==> config.mk <==
export PLATFORM = ihp-sg13g2
export DESIGN_NAME = fetch_buffer
export DESIGN_NICKNAME = d
export VERILOG_FILES = /design/src/rtl/cpu_pkg.sv /design/src/rtl/fetch_skid_reg.sv /design/src/rtl/fetch_buffer.sv
export SDC_FILE = /design/constraint.sdc
export NUM_CORES = 1
export LEC_CHECK = 0
export BUFFER_PORTS_ARGS = -buffer_cell sg13g2_buf_4
export CAP_MARGIN = 10
export CORE_ASPECT_RATIO = 1.5
export CORE_MARGIN = 35
export CORE_UTILIZATION = 55
export CTS_CLUSTER_SIZE = 6
export DETAILED_ROUTE_END_ITERATION = 16
export PLACE_DENSITY = 0.81
export SLEW_MARGIN = 25
export SYNTH_ARGS = -nofsm -noshare
export SYNTH_HDL_FRONTEND = slang
export SYNTH_SLANG_ARGS = --single-unit
==> constraint.sdc <==
create_clock -name CLK -period 1 [get_ports CLK]
set_input_delay 0.05 -clock CLK [delete_from_list [all_inputs] [get_ports CLK]]
set_output_delay 0.05 -clock CLK [all_outputs]
set_load 0.02 [all_outputs]
==> src/rtl/cpu_pkg.sv <==
// Shared CPU types: widths, NOP encoding and the IF->ID fetch packet.
// Also holds the fetch-buffer update-priority helper used by fetch_buffer.
package cpu_pkg;

    localparam int PC_W    = 10;
    localparam int INSTR_W = 9;

    localparam logic [INSTR_W-1:0] NOP_INSTR = 9'h000;

    typedef struct packed {
        logic [INSTR_W-1:0] instr;
        logic [PC_W-1:0]    pc;
    } fetch_pkt_t;

    typedef enum logic [2:0] {
        UPD_RESET,
        UPD_FLUSH,
        UPD_DONE,
        UPD_STALL,
        UPD_NORMAL
    } upd_t;

    function automatic upd_t upd_sel(
        input logic rst_n,
        input logic flush,
        input logic done,
        input logic stall
    );
        upd_t r;
        if (!rst_n)     r = UPD_RESET;
        else if (flush) r = UPD_FLUSH;
        else if (done)  r = UPD_DONE;
        else if (stall) r = UPD_STALL;
        else            r = UPD_NORMAL;
        return r;
    endfunction

    function automatic logic [15:0] sat_inc(input logic [15:0] v);
        return (v == 16'hFFFF) ? v : v + 16'd1;
    endfunction

endpackage

==> src/rtl/fetch_skid_reg.sv <==
// One-entry holding register for a fetch packet caught behind a stall.
// Priority: clear > load > drain.
module fetch_skid_reg
    import cpu_pkg::*;
(
    input  logic       i_clk,
    input  logic       i_clear,
    input  logic       i_load,
    input  logic       i_drain,
    input  fetch_pkt_t i_pkt,
    output fetch_pkt_t o_pkt,
    output logic       o_valid
);

    fetch_pkt_t r_pkt;
    logic       r_valid;

    always_ff @(posedge i_clk) begin
        if (i_clear) begin
            r_valid <= 1'b0;
            r_pkt   <= '0;
        end else if (i_load) begin
            r_valid <= 1'b1;
            r_pkt   <= i_pkt;
        end else if (i_drain) begin
            r_valid <= 1'b0;
        end
    end

    assign o_pkt   = r_pkt;
    assign o_valid = r_valid;

endmodule

==> src/rtl/fetch_buffer.sv <==
// Pairs sync-read imem data with its PC, skids across stalls, drops on flush.
// Optional FETCH_PERF_EN adds saturating bubble / flush counters.
module fetch_buffer
    import cpu_pkg::*;
(
    input  logic               CLK,
    input  logic               Init_n,
    input  logic [PC_W-1:0]    PC,
    input  logic               Stall,
    input  logic               Flush,
    input  logic               Done,
    output logic [PC_W-1:0]    imem_addr,
    output logic               imem_rd_en,
    input  logic [INSTR_W-1:0] imem_data,
    output logic [INSTR_W-1:0] ID_instr,
    output logic [PC_W-1:0]    ID_pc,
    output logic               ID_valid
`ifdef FETCH_PERF_EN
    ,
    output logic [15:0]        perf_bubbles,
    output logic [15:0]        perf_flushes
`endif
);

    logic               w_issue;
    upd_t               w_upd;
    fetch_pkt_t         w_f_pkt;
    fetch_pkt_t         w_skid_pkt;
    logic               w_skid_v;
    logic               w_skid_clr;
    logic               w_skid_load;
    logic               w_skid_drain;

    logic               r_f_v;
    logic [PC_W-1:0]    r_f_pc;
    logic [INSTR_W-1:0] r_id_instr;
    logic [PC_W-1:0]    r_id_pc;
    logic               r_id_valid;

    assign w_issue    = Init_n & ~Stall & ~Flush & ~Done;
    assign w_upd      = upd_sel(Init_n, Flush, Done, Stall);
    assign imem_addr  = PC;
    assign imem_rd_en = w_issue;

    assign w_f_pkt = '{instr: imem_data, pc: r_f_pc};

    // Issue is already low under reset/flush, so only Done needs a hold.
    always_ff @(posedge CLK) begin
        if (w_upd != UPD_DONE) begin
            r_f_pc <= PC;
            r_f_v  <= w_issue;
        end
    end

    assign w_skid_clr   = (w_upd == UPD_RESET) || (w_upd == UPD_FLUSH);
    assign w_skid_load  = (w_upd == UPD_STALL) && r_f_v;
    assign w_skid_drain = (w_upd == UPD_NORMAL) && w_skid_v;

    fetch_skid_reg u_skid (
        .i_clk   (CLK),
        .i_clear (w_skid_clr),
        .i_load  (w_skid_load),
        .i_drain (w_skid_drain),
        .i_pkt   (w_f_pkt),
        .o_pkt   (w_skid_pkt),
        .o_valid (w_skid_v)
    );

    always_ff @(posedge CLK) begin
        unique case (w_upd)
            UPD_RESET: begin
                r_id_valid <= 1'b0;
                r_id_instr <= NOP_INSTR;
                r_id_pc    <= '0;
            end
            UPD_FLUSH: r_id_valid <= 1'b0;
            UPD_NORMAL: begin
                if (w_skid_v) begin
                    r_id_valid <= 1'b1;
                    r_id_instr <= w_skid_pkt.instr;
                    r_id_pc    <= w_skid_pkt.pc;
                end else if (r_f_v) begin
                    r_id_valid <= 1'b1;
                    r_id_instr <= w_f_pkt.instr;
                    r_id_pc    <= w_f_pkt.pc;
                end else begin
                    r_id_valid <= 1'b0;
                end
            end
            default: ;
        endcase
    end

    assign ID_instr = r_id_instr;
    assign ID_pc    = r_id_pc;
    assign ID_valid = r_id_valid;

`ifdef FETCH_PERF_EN
    logic        w_bubble;
    logic [15:0] r_perf_bub;
    logic [15:0] r_perf_fl;

    assign w_bubble = (w_upd == UPD_FLUSH) ||
                      ((w_upd == UPD_NORMAL) && !w_skid_v && !r_f_v);

    always_ff @(posedge CLK) begin
        if (w_upd == UPD_RESET) begin
            r_perf_bub <= '0;
            r_perf_fl  <= '0;
        end else if (w_upd != UPD_DONE) begin
            if (w_bubble)
                r_perf_bub <= sat_inc(r_perf_bub);
            if (w_upd == UPD_FLUSH)
                r_perf_fl <= sat_inc(r_perf_fl);
        end
    end

    assign perf_bubbles = r_perf_bub;
    assign perf_flushes = r_perf_fl;
`endif

`ifndef SYNTHESIS
    // A second fetch may only land while the skid is full if decode is stalled.
    a_one_in_flight: assert property (
        @(posedge CLK) disable iff (!Init_n)
        !(r_f_v && w_skid_v && !Stall)
    );
`endif

endmodule

==> impl_metrics.yaml, run 1 <==
run_status:
  status: "complete, no violations"
place:
  portBuffers: 54
  place_inst: 318
  hpwlAfterDp_mm: 6.914
  place_congestion: 0.5170
  dpl_cell_area_um2: 5801
  dp_slack_ns: 0.06897
route:
  routedWlPerCell_um: 24.72
  routed_via_density: 4.921
  ant_nets: 0
  first_iter_violations: 62
  first_pass_iters: 3
  drt_wl_total_mm: 8.454
  vias: 1683
  drc: 0
sta:
  tightest_slew_ns: 0.1915
  slew_viol_final: 0
  drv_fanout: 0
  timing.fmax_mhz: 1067
  skew_ns: 0.002291
  rsz0062_at_grt: "false"
  finalCritPeriodShare: 0.9373
  max_slew_margin: 0.9236
  holdWs_ns: 0.01349
  fin_tns_setup_ns: 0
  hold_viol: 0
  setup_viol: 0
  layout_setup_ws_ns: 0.06268
  fin_crit_ns: 0.9373
logic_synthesis:
  ys_seq_area_frac: 0.5302
  yosys-top-cells-count: "mux2_1 (67), dfrbpq_1 (51), and2_1 (39)"
  synth_most_common_cell: "mux2_1"
  synth.top_cell.area_share: 0.5302
  postSynthCellCount: 216
  avgSynthCellArea_um2: 21.81
  ys_types: 18
  ys_warn_count: 1
  synth-seq-cells: 51
  synth_ff_type: "dfrbpq_1"
  synth.cell_area_um2: 4712
  netlist_top_cells_area: "dfrbpq_1 (53%), mux2_1 (26%), and2_1 (7.5%)"
  yosys.area.top_type: "dfrbpq_1"
layout:
  fillerInstances: 362
  utilization: 0.7406
  drive_above_1_share: 0.2164
  nets: 363
  final_area_um2: 6118
  num_antenna_cells: 0
  area_delta_synth_final_pct: 29.84
  final_cells: 342
setup_path:
  cp_cell_sequence: "o21ai_1 -> buf_2 -> mux2_1"
  crit_path_max_fanout: 8
  cp.arrival_ns: 1.06
  critPathTopFamily: "flip-flops"
  cp.buffers_inverters: 1
  startpoint_type: "register"
  worstPathRequired_ns: 1.13
  endpoint_kind: "register"
  max_stage_delay_ns: 0.24
  worstSetupPathType: "register to register"
  cp_slowest_cell: "dfrbpq_1"
floorplan:
  die_area_um2: 26690
  die_w_um: 145.6
  io_pins: 55
  core_um2: 8261
  start_util: 0.5704
  die_h_um: 183.4
  taps: 0
  rows: 29
power_and_ir_drop:
  p_leak_nw: 177.2
  peakVddDrop_mv: 5.888
  finalPower_mw: 3.843
  p_per_area_nw_per_um2: 628.2
min_path:
  min_path_type: "input pin to register"
clock_network:
  clk_pin_slew_ns: 0.05
  cts_htree_levels: 3
  cts_buffer_depth: 2
  root_buffer: "buf_4"
  clock_latency_ns: 0.24
  cts_buffers: 9
  clock-sinks: 51
  cts_tree: "built"
flow_run:
  cap_violations: 0
global_routing:
  antenna_found_initial: 0
  grtUsageTotal: 0.04428
  grt_pass1_wl_mm: 12.82
  grt_max_degree: 9
  overflow: 0
  grt_pass1_vias: 1827
final timing paths:
kind / start / to / slack [ns] / cells after the start
worst min-delay path: Done / r_f_v$_DFFE_PP_ / 0.01 / 3
worst max-delay path: u_skid.o_valid$_SDFFE_PP0P_ / ID_pc[6]$_SDFFCE_PN0P_ / 0.06 / 3
worst max register to register: u_skid.o_valid$_SDFFE_PP0P_ / ID_pc[6]$_SDFFCE_PN0P_ / 0.06 / 3
worst min register to register: r_f_pc[2]$_DFFE_PP_ / r_f_pc[2]$_DFFE_PP_ / 0.33 / 1
per-layer routing:
layer	GRT usage	wire [µm]	vias to the layer above
Metal5	0	0	-
Metal4	0	65	0
Metal3	0.06390	3320	10
Metal2	0.1191	5068	701
Metal1	-	-	972
power by group:
group / internal [mW] / switching (mW)
logic: 0.150 / 0.116
clock network: 0.346 / 0.441
registers: 2.77 / 0.0164
worst min-delay path: cells and delay by family:
| kind | cells | cell delay, ns |
|---|---|---|
| and+or+nand+nor | 2 | 0.09 |
| buffers and inverters | 1 | 0.07 |
sequential cells by signal, summed over array words and instances (netlist names):
register        flops
ID_instr            9
ID_pc              10
ID_valid            1
r_f_pc             10
r_f_v               1
u_skid.o_pkt       19
u_skid.o_valid      1
placed cells by master, fill, tap and decap left out, drive strengths merged:
cell,instances
dfrbpq,51
mux2,67
a21oi,2
nor2b,1
nor3,1
nand3,1
nand2,1
inv,5
nor2,1
buf,87
tiehi,51
and3,19
and2,39
nand3b,1
dlygate4sd3,9
nand2b,2
o21ai,4
what timing repair did:
action / 4_1_cts / 5_1_grt
endpoints found under the setup margin: 0 / 8
endpoints found under the hold margin: 6 / 3
gates resized for setup: 0 / 1
hold buffers: 6 / 3
setup buffers: 0 / 1
logic make-up after synthesis:
logic type,synth area share
compound gates,0.01155
buf+inv,0.05622
flops,0.5302
mux,0.2580
other cells,0.001540
simple gates,0.1425
area by class of cell:
type                       count  area, µm²  area share
tie                           51      370.1     0.06050
multi-input combinational    139       1941      0.3173
timing repair buffer          87       1150      0.1880
clock inverter                 5      27.22    0.004448
sequential                    51       2498      0.4084
clock buffer                   9      130.6     0.02135
Note: power is estimated with default switching activity, not from simulation.
==> inputs of run 2 (changes only) <==
REMOVE_ABC_BUFFERS = 1   (was unset)
==> impl_metrics.yaml, run 2 (synthesis results as in run 1) <==
layout:
  layout_common_cells: "mux2_1 (67), buf_4 (64), dfrbpq_1 (51), tiehi (51), and2_1 (39)"
  fillerInstances: 356
  drive_above_1_share: 0.2145
  register_area_um2: 2498
  utilization: 0.7452
  nets: 366
  final_common_cell: "mux2_1"
  area_delta_synth_final_pct: 30.65
  final_area_um2: 6156
  num_antenna_cells: 0
  multi_input_comb_area_um2: 1941
  largest_reg_flops: 19
place:
  place_congestion: 0.5146
  dpl_cell_area_um2: 5828
  hpwlAfterDp_mm: 6.929
  portBuffers: 54
floorplan:
  core_um2: 8261
  rows: 29
  taps: 0
  die_w_um: 145.6
  die_area_um2: 26690
  start_util: 0.5704
  io_pins: 55
  die_h_um: 183.4
global_routing:
  grt_pass1_vias: 1917
  grt_pass1_wl_mm: 12.92
  overflow: 0
  grtUsageTotal: 0.04428
  antenna_found_initial: 0
  grt_max_degree: 9
setup_path:
  startpoint_type: "register"
  crit_path_max_fanout: 8
  regToRegSetupSlack_ns: 0.04
  cp.arrival_ns: 1.08
  endpoint_kind: "register"
  worstPathRequired_ns: 1.12
  worstSetupPathType: "register to register"
clock_network:
  root_buffer: "buf_4"
  clock_latency_ns: 0.23
  cts_buffers: 9
  clock-sinks: 51
  cts_buffer_depth: 2
  cts_tree: "built"
  clk_pin_slew_ns: 0.05
  cts_htree_levels: 3
power_and_ir_drop:
  finalPower_mw: 3.842
  p_per_area_nw_per_um2: 624.1
  p_leak_nw: 175.7
  peakVddDrop_mv: 4.393
route:
  drt_wl_total_mm: 8.357
  vias: 1738
  ant_nets: 0
  first_iter_violations: 74
  drc: 0
  first_pass_iters: 4
  routedWlPerCell_um: 24.22
  routed_via_density: 5.038
run_status:
  status: "complete, no violations"
sta:
  fin_crit_ns: 0.9593
  tightest_slew_ns: 0.3135
  finalCritPeriodShare: 0.9593
  setup_viol: 0
  timing.fmax_mhz: 1042
  max_slew_margin: 0.8750
  drv_fanout: 0
  slew_viol_final: 0
  rsz0062_at_grt: "true"
  holdWs_ns: 0.01494
  skew_ns: 0.003733
  hold_viol: 0
flow_run:
  cap_violations: 0
min_path:
  min_path_type: "input pin to register"
==> run 2: layout make-up <==
type	instances	share of cell area
sequential	51	0.4058
multi-input combinational	139	0.3154
timing repair buffer	90	0.1930
tie	51	0.06012
clock buffer	9	0.02122
clock inverter	5	0.004421
==> run 2: timing repair <==
item	in CTS	in global routing
endpoints found under the hold margin	4	6
setup endpoints to repair	0	7
setup buffers	0	1
hold buffers	4	6
resized for setup	0	0
==> run 2: through the flow <==
| step | setup slack [ns] | cells | setup TNS, ns |
|---|---|---|---|
| final | 0.04068 | 345 | 0 |
| after global routing | -0.003619 | 345 | -0.003757 |
| after CTS | 0.03735 | 338 | 0 |
| after detailed placement | 0.04949 | 320 | 0 |
| after global placement | 0.05952 | 320 | 0 |
| after floorplan | -0.6523 | 241 | -19.84 |
==> run 2: final timing paths <==
path / start / end / cells after the start
worst max-delay path: u_skid.o_valid$_SDFFE_PP0P_ / ID_instr[5]$_SDFFCE_PN0P_ / 4
worst min-delay path: Done / r_f_v$_DFFE_PP_ / 3
worst max register to register: u_skid.o_valid$_SDFFE_PP0P_ / ID_instr[5]$_SDFFCE_PN0P_ / 4
worst min register to register: ID_valid$_SDFFCE_PP0P_ / ID_valid$_SDFFCE_PP0P_ / 2
==> run 2: worst max-delay path, stage by stage (launching register included) <==
cell      delay, ns
dfrbpq_1       0.27
buf_2          0.19
mux2_1         0.19
and3_1         0.09
mux2_1         0.11
==> run 2: routing by layer <==
| layer | routed length [µm] | vias up | track usage |
|---|---|---|---|
| Metal3 | 3410 | 10 | 0.06299 |
| Metal1 | - | 979 | - |
| Metal5 | 0 | - | 0 |
| Metal2 | 4909 | 749 | 0.1203 |
| Metal4 | 37 | 0 | 0 |
==> run 2: where the power goes <==
group	internal, mW	switching (mW)	total (mW)
Combinational	0.153	0.114	0.267
Sequential	2.77	0.0147	2.79
Clock	0.347	0.442	0.788
Total	3.27	0.571	3.84
==> inputs of run 3 (changes only) <==
MAX_ROUTING_LAYER = Metal4   (was unset)
==> impl_metrics.yaml, run 3 (synthesis results as in run 1) <==
clock_network:
  clock_latency_ns: 0.23
  cts_buffer_depth: 2
  cts_buffers: 9
  clock-sinks: 51
  root_buffer: "buf_4"
  clk_pin_slew_ns: 0.05
  cts_tree: "built"
  cts_htree_levels: 3
route:
  routedWlPerCell_um: 24.23
  drc: 0
  wl_metal3_mm: 3.412
  first_iter_violations: 68
  metal4WireLength_um: 44
  first_pass_iters: 4
  ant_nets: 0
  drt_wl_total_mm: 8.359
  routed_via_density: 5.049
  vias: 1742
  wl_metal2_mm: 4.902
global_routing:
  grt_pass1_wl_mm: 12.95
  grt_pass1_vias: 1929
  grt_max_degree: 9
  grtUsageTotal: 0.06119
  overflow: 0
  antenna_found_initial: 0
place:
  place_congestion: 0.6231
  dp_slack_ns: 0.04949
  portBuffers: 54
  dpl_cell_area_um2: 5828
  hpwlAfterDp_mm: 6.929
power_and_ir_drop:
  peakVddDrop_mv: 4.599
  p_leak_nw: 175.2
  p_per_area_nw_per_um2: 621.6
setup_path:
  worstSetupPathType: "register to register"
  max_stage_delay_ns: 0.22
  cp.arrival_ns: 1.07
  cp_slowest_cell: "dfrbpq_1"
  endpoint_kind: "register"
  startpoint_type: "register"
  worstPathRequired_ns: 1.12
  crit_path_max_fanout: 8
  cp.buffers_inverters: 1
  regToRegSetupSlack_ns: 0.05
  critPathTopFamily: "simple AND/OR/NAND/NOR gates"
  cp_cell_sequence: "nand3b_1 -> buf_2 -> mux2_1 -> and2_1"
sta:
  timing.fmax_mhz: 1053
  slew_viol_final: 0
  max_slew_margin: 0.8738
  skew_ns: 0.003419
  rsz0062_at_grt: "false"
  holdWs_ns: 0.01779
  tightest_slew_ns: 0.3165
  fin_crit_ns: 0.9492
  fin_tns_setup_ns: 0
  drv_fanout: 0
  setup_viol: 0
  finalCritPeriodShare: 0.9492
  layout_setup_ws_ns: 0.05077
  hold_viol: 0
floorplan:
  core_um2: 8261
  start_util: 0.5704
  die_h_um: 183.4
  rows: 29
  die_w_um: 145.6
  io_pins: 55
  taps: 0
  die_area_um2: 26690
flow_run:
  cap_violations: 0
min_path:
  min_path_type: "input pin to register"
layout:
  final_common_cell: "mux2_1"
  drive_above_1_share: 0.2145
  nets: 366
  layout_common_cells: "mux2_1 (67), buf_4 (66), dfrbpq_1 (51), tiehi (51), and2_1 (39)"
  area_delta_synth_final_pct: 30.88
  largest_reg_flops: 19
  num_antenna_cells: 0
  final_area_um2: 6167
run_status:
  status: "complete, no violations"
## run 3: cell types whose count changed in the layout (fill, tap and decap cells not counted)
cell / delta
buf_2: -2
buf_4: +2
## run 3: final cells by class
class	instances	area, µm²
clock buffer	9	130.6
clock inverter	5	27.22
fill	356	2094
multi-input combinational	139	1941
sequential	51	2498
tie	51	370.1
timing repair buffer	90	1199
## run 3: final timing paths
kind | from | end | cells after the start
setup reg to reg | r_f_v$_DFFE_PP_ | u_skid.o_pkt[15]$_SDFFE_PP0P_ | 4
hold reg to reg | ID_valid$_SDFFCE_PP0P_ | ID_valid$_SDFFCE_PP0P_ | 2
setup / recovery | r_f_v$_DFFE_PP_ | u_skid.o_pkt[15]$_SDFFE_PP0P_ | 4
hold / removal | PC[5] | r_f_pc[5]$_DFFE_PP_ | 2
## run 3: where the power goes
group | total, mW | switching [mW] | internal [mW]
clock network | 0.779 | 0.432 | 0.347
logic | 0.267 | 0.114 | 0.153
registers | 2.79 | 0.0146 | 2.77
## run 3: repair_timing
action,4_1_cts,5_1_grt
resized for setup,0,2
hold buffers,4,6
endpoints found under the setup margin,0,7
setup buffers,0,1
endpoints found under the hold margin,4,6
## run 3: through the flow
step	total power [mW]	util	cells
floorplan	2.926	-	241
global placement	3.062	0.7055	320
detailed placement	3.067	0.7055	320
CTS	3.846	0.7325	338
global route	3.959	0.7465	345
finish	3.834	0.7465	345
## run 3: metal layers
metal   GRT usage  part of all wire
Metal5          -                 0
Metal4          0            0.0053
Metal3    0.06325              0.41
Metal2     0.1198              0.59
## run 3: worst reg2reg max path, delay by kind of cell, from the launching register on
family        cells  stage delay [ns]
buf+inv           1             0.19
flops             1             0.22
mux               1             0.16
simple gates      2             0.26
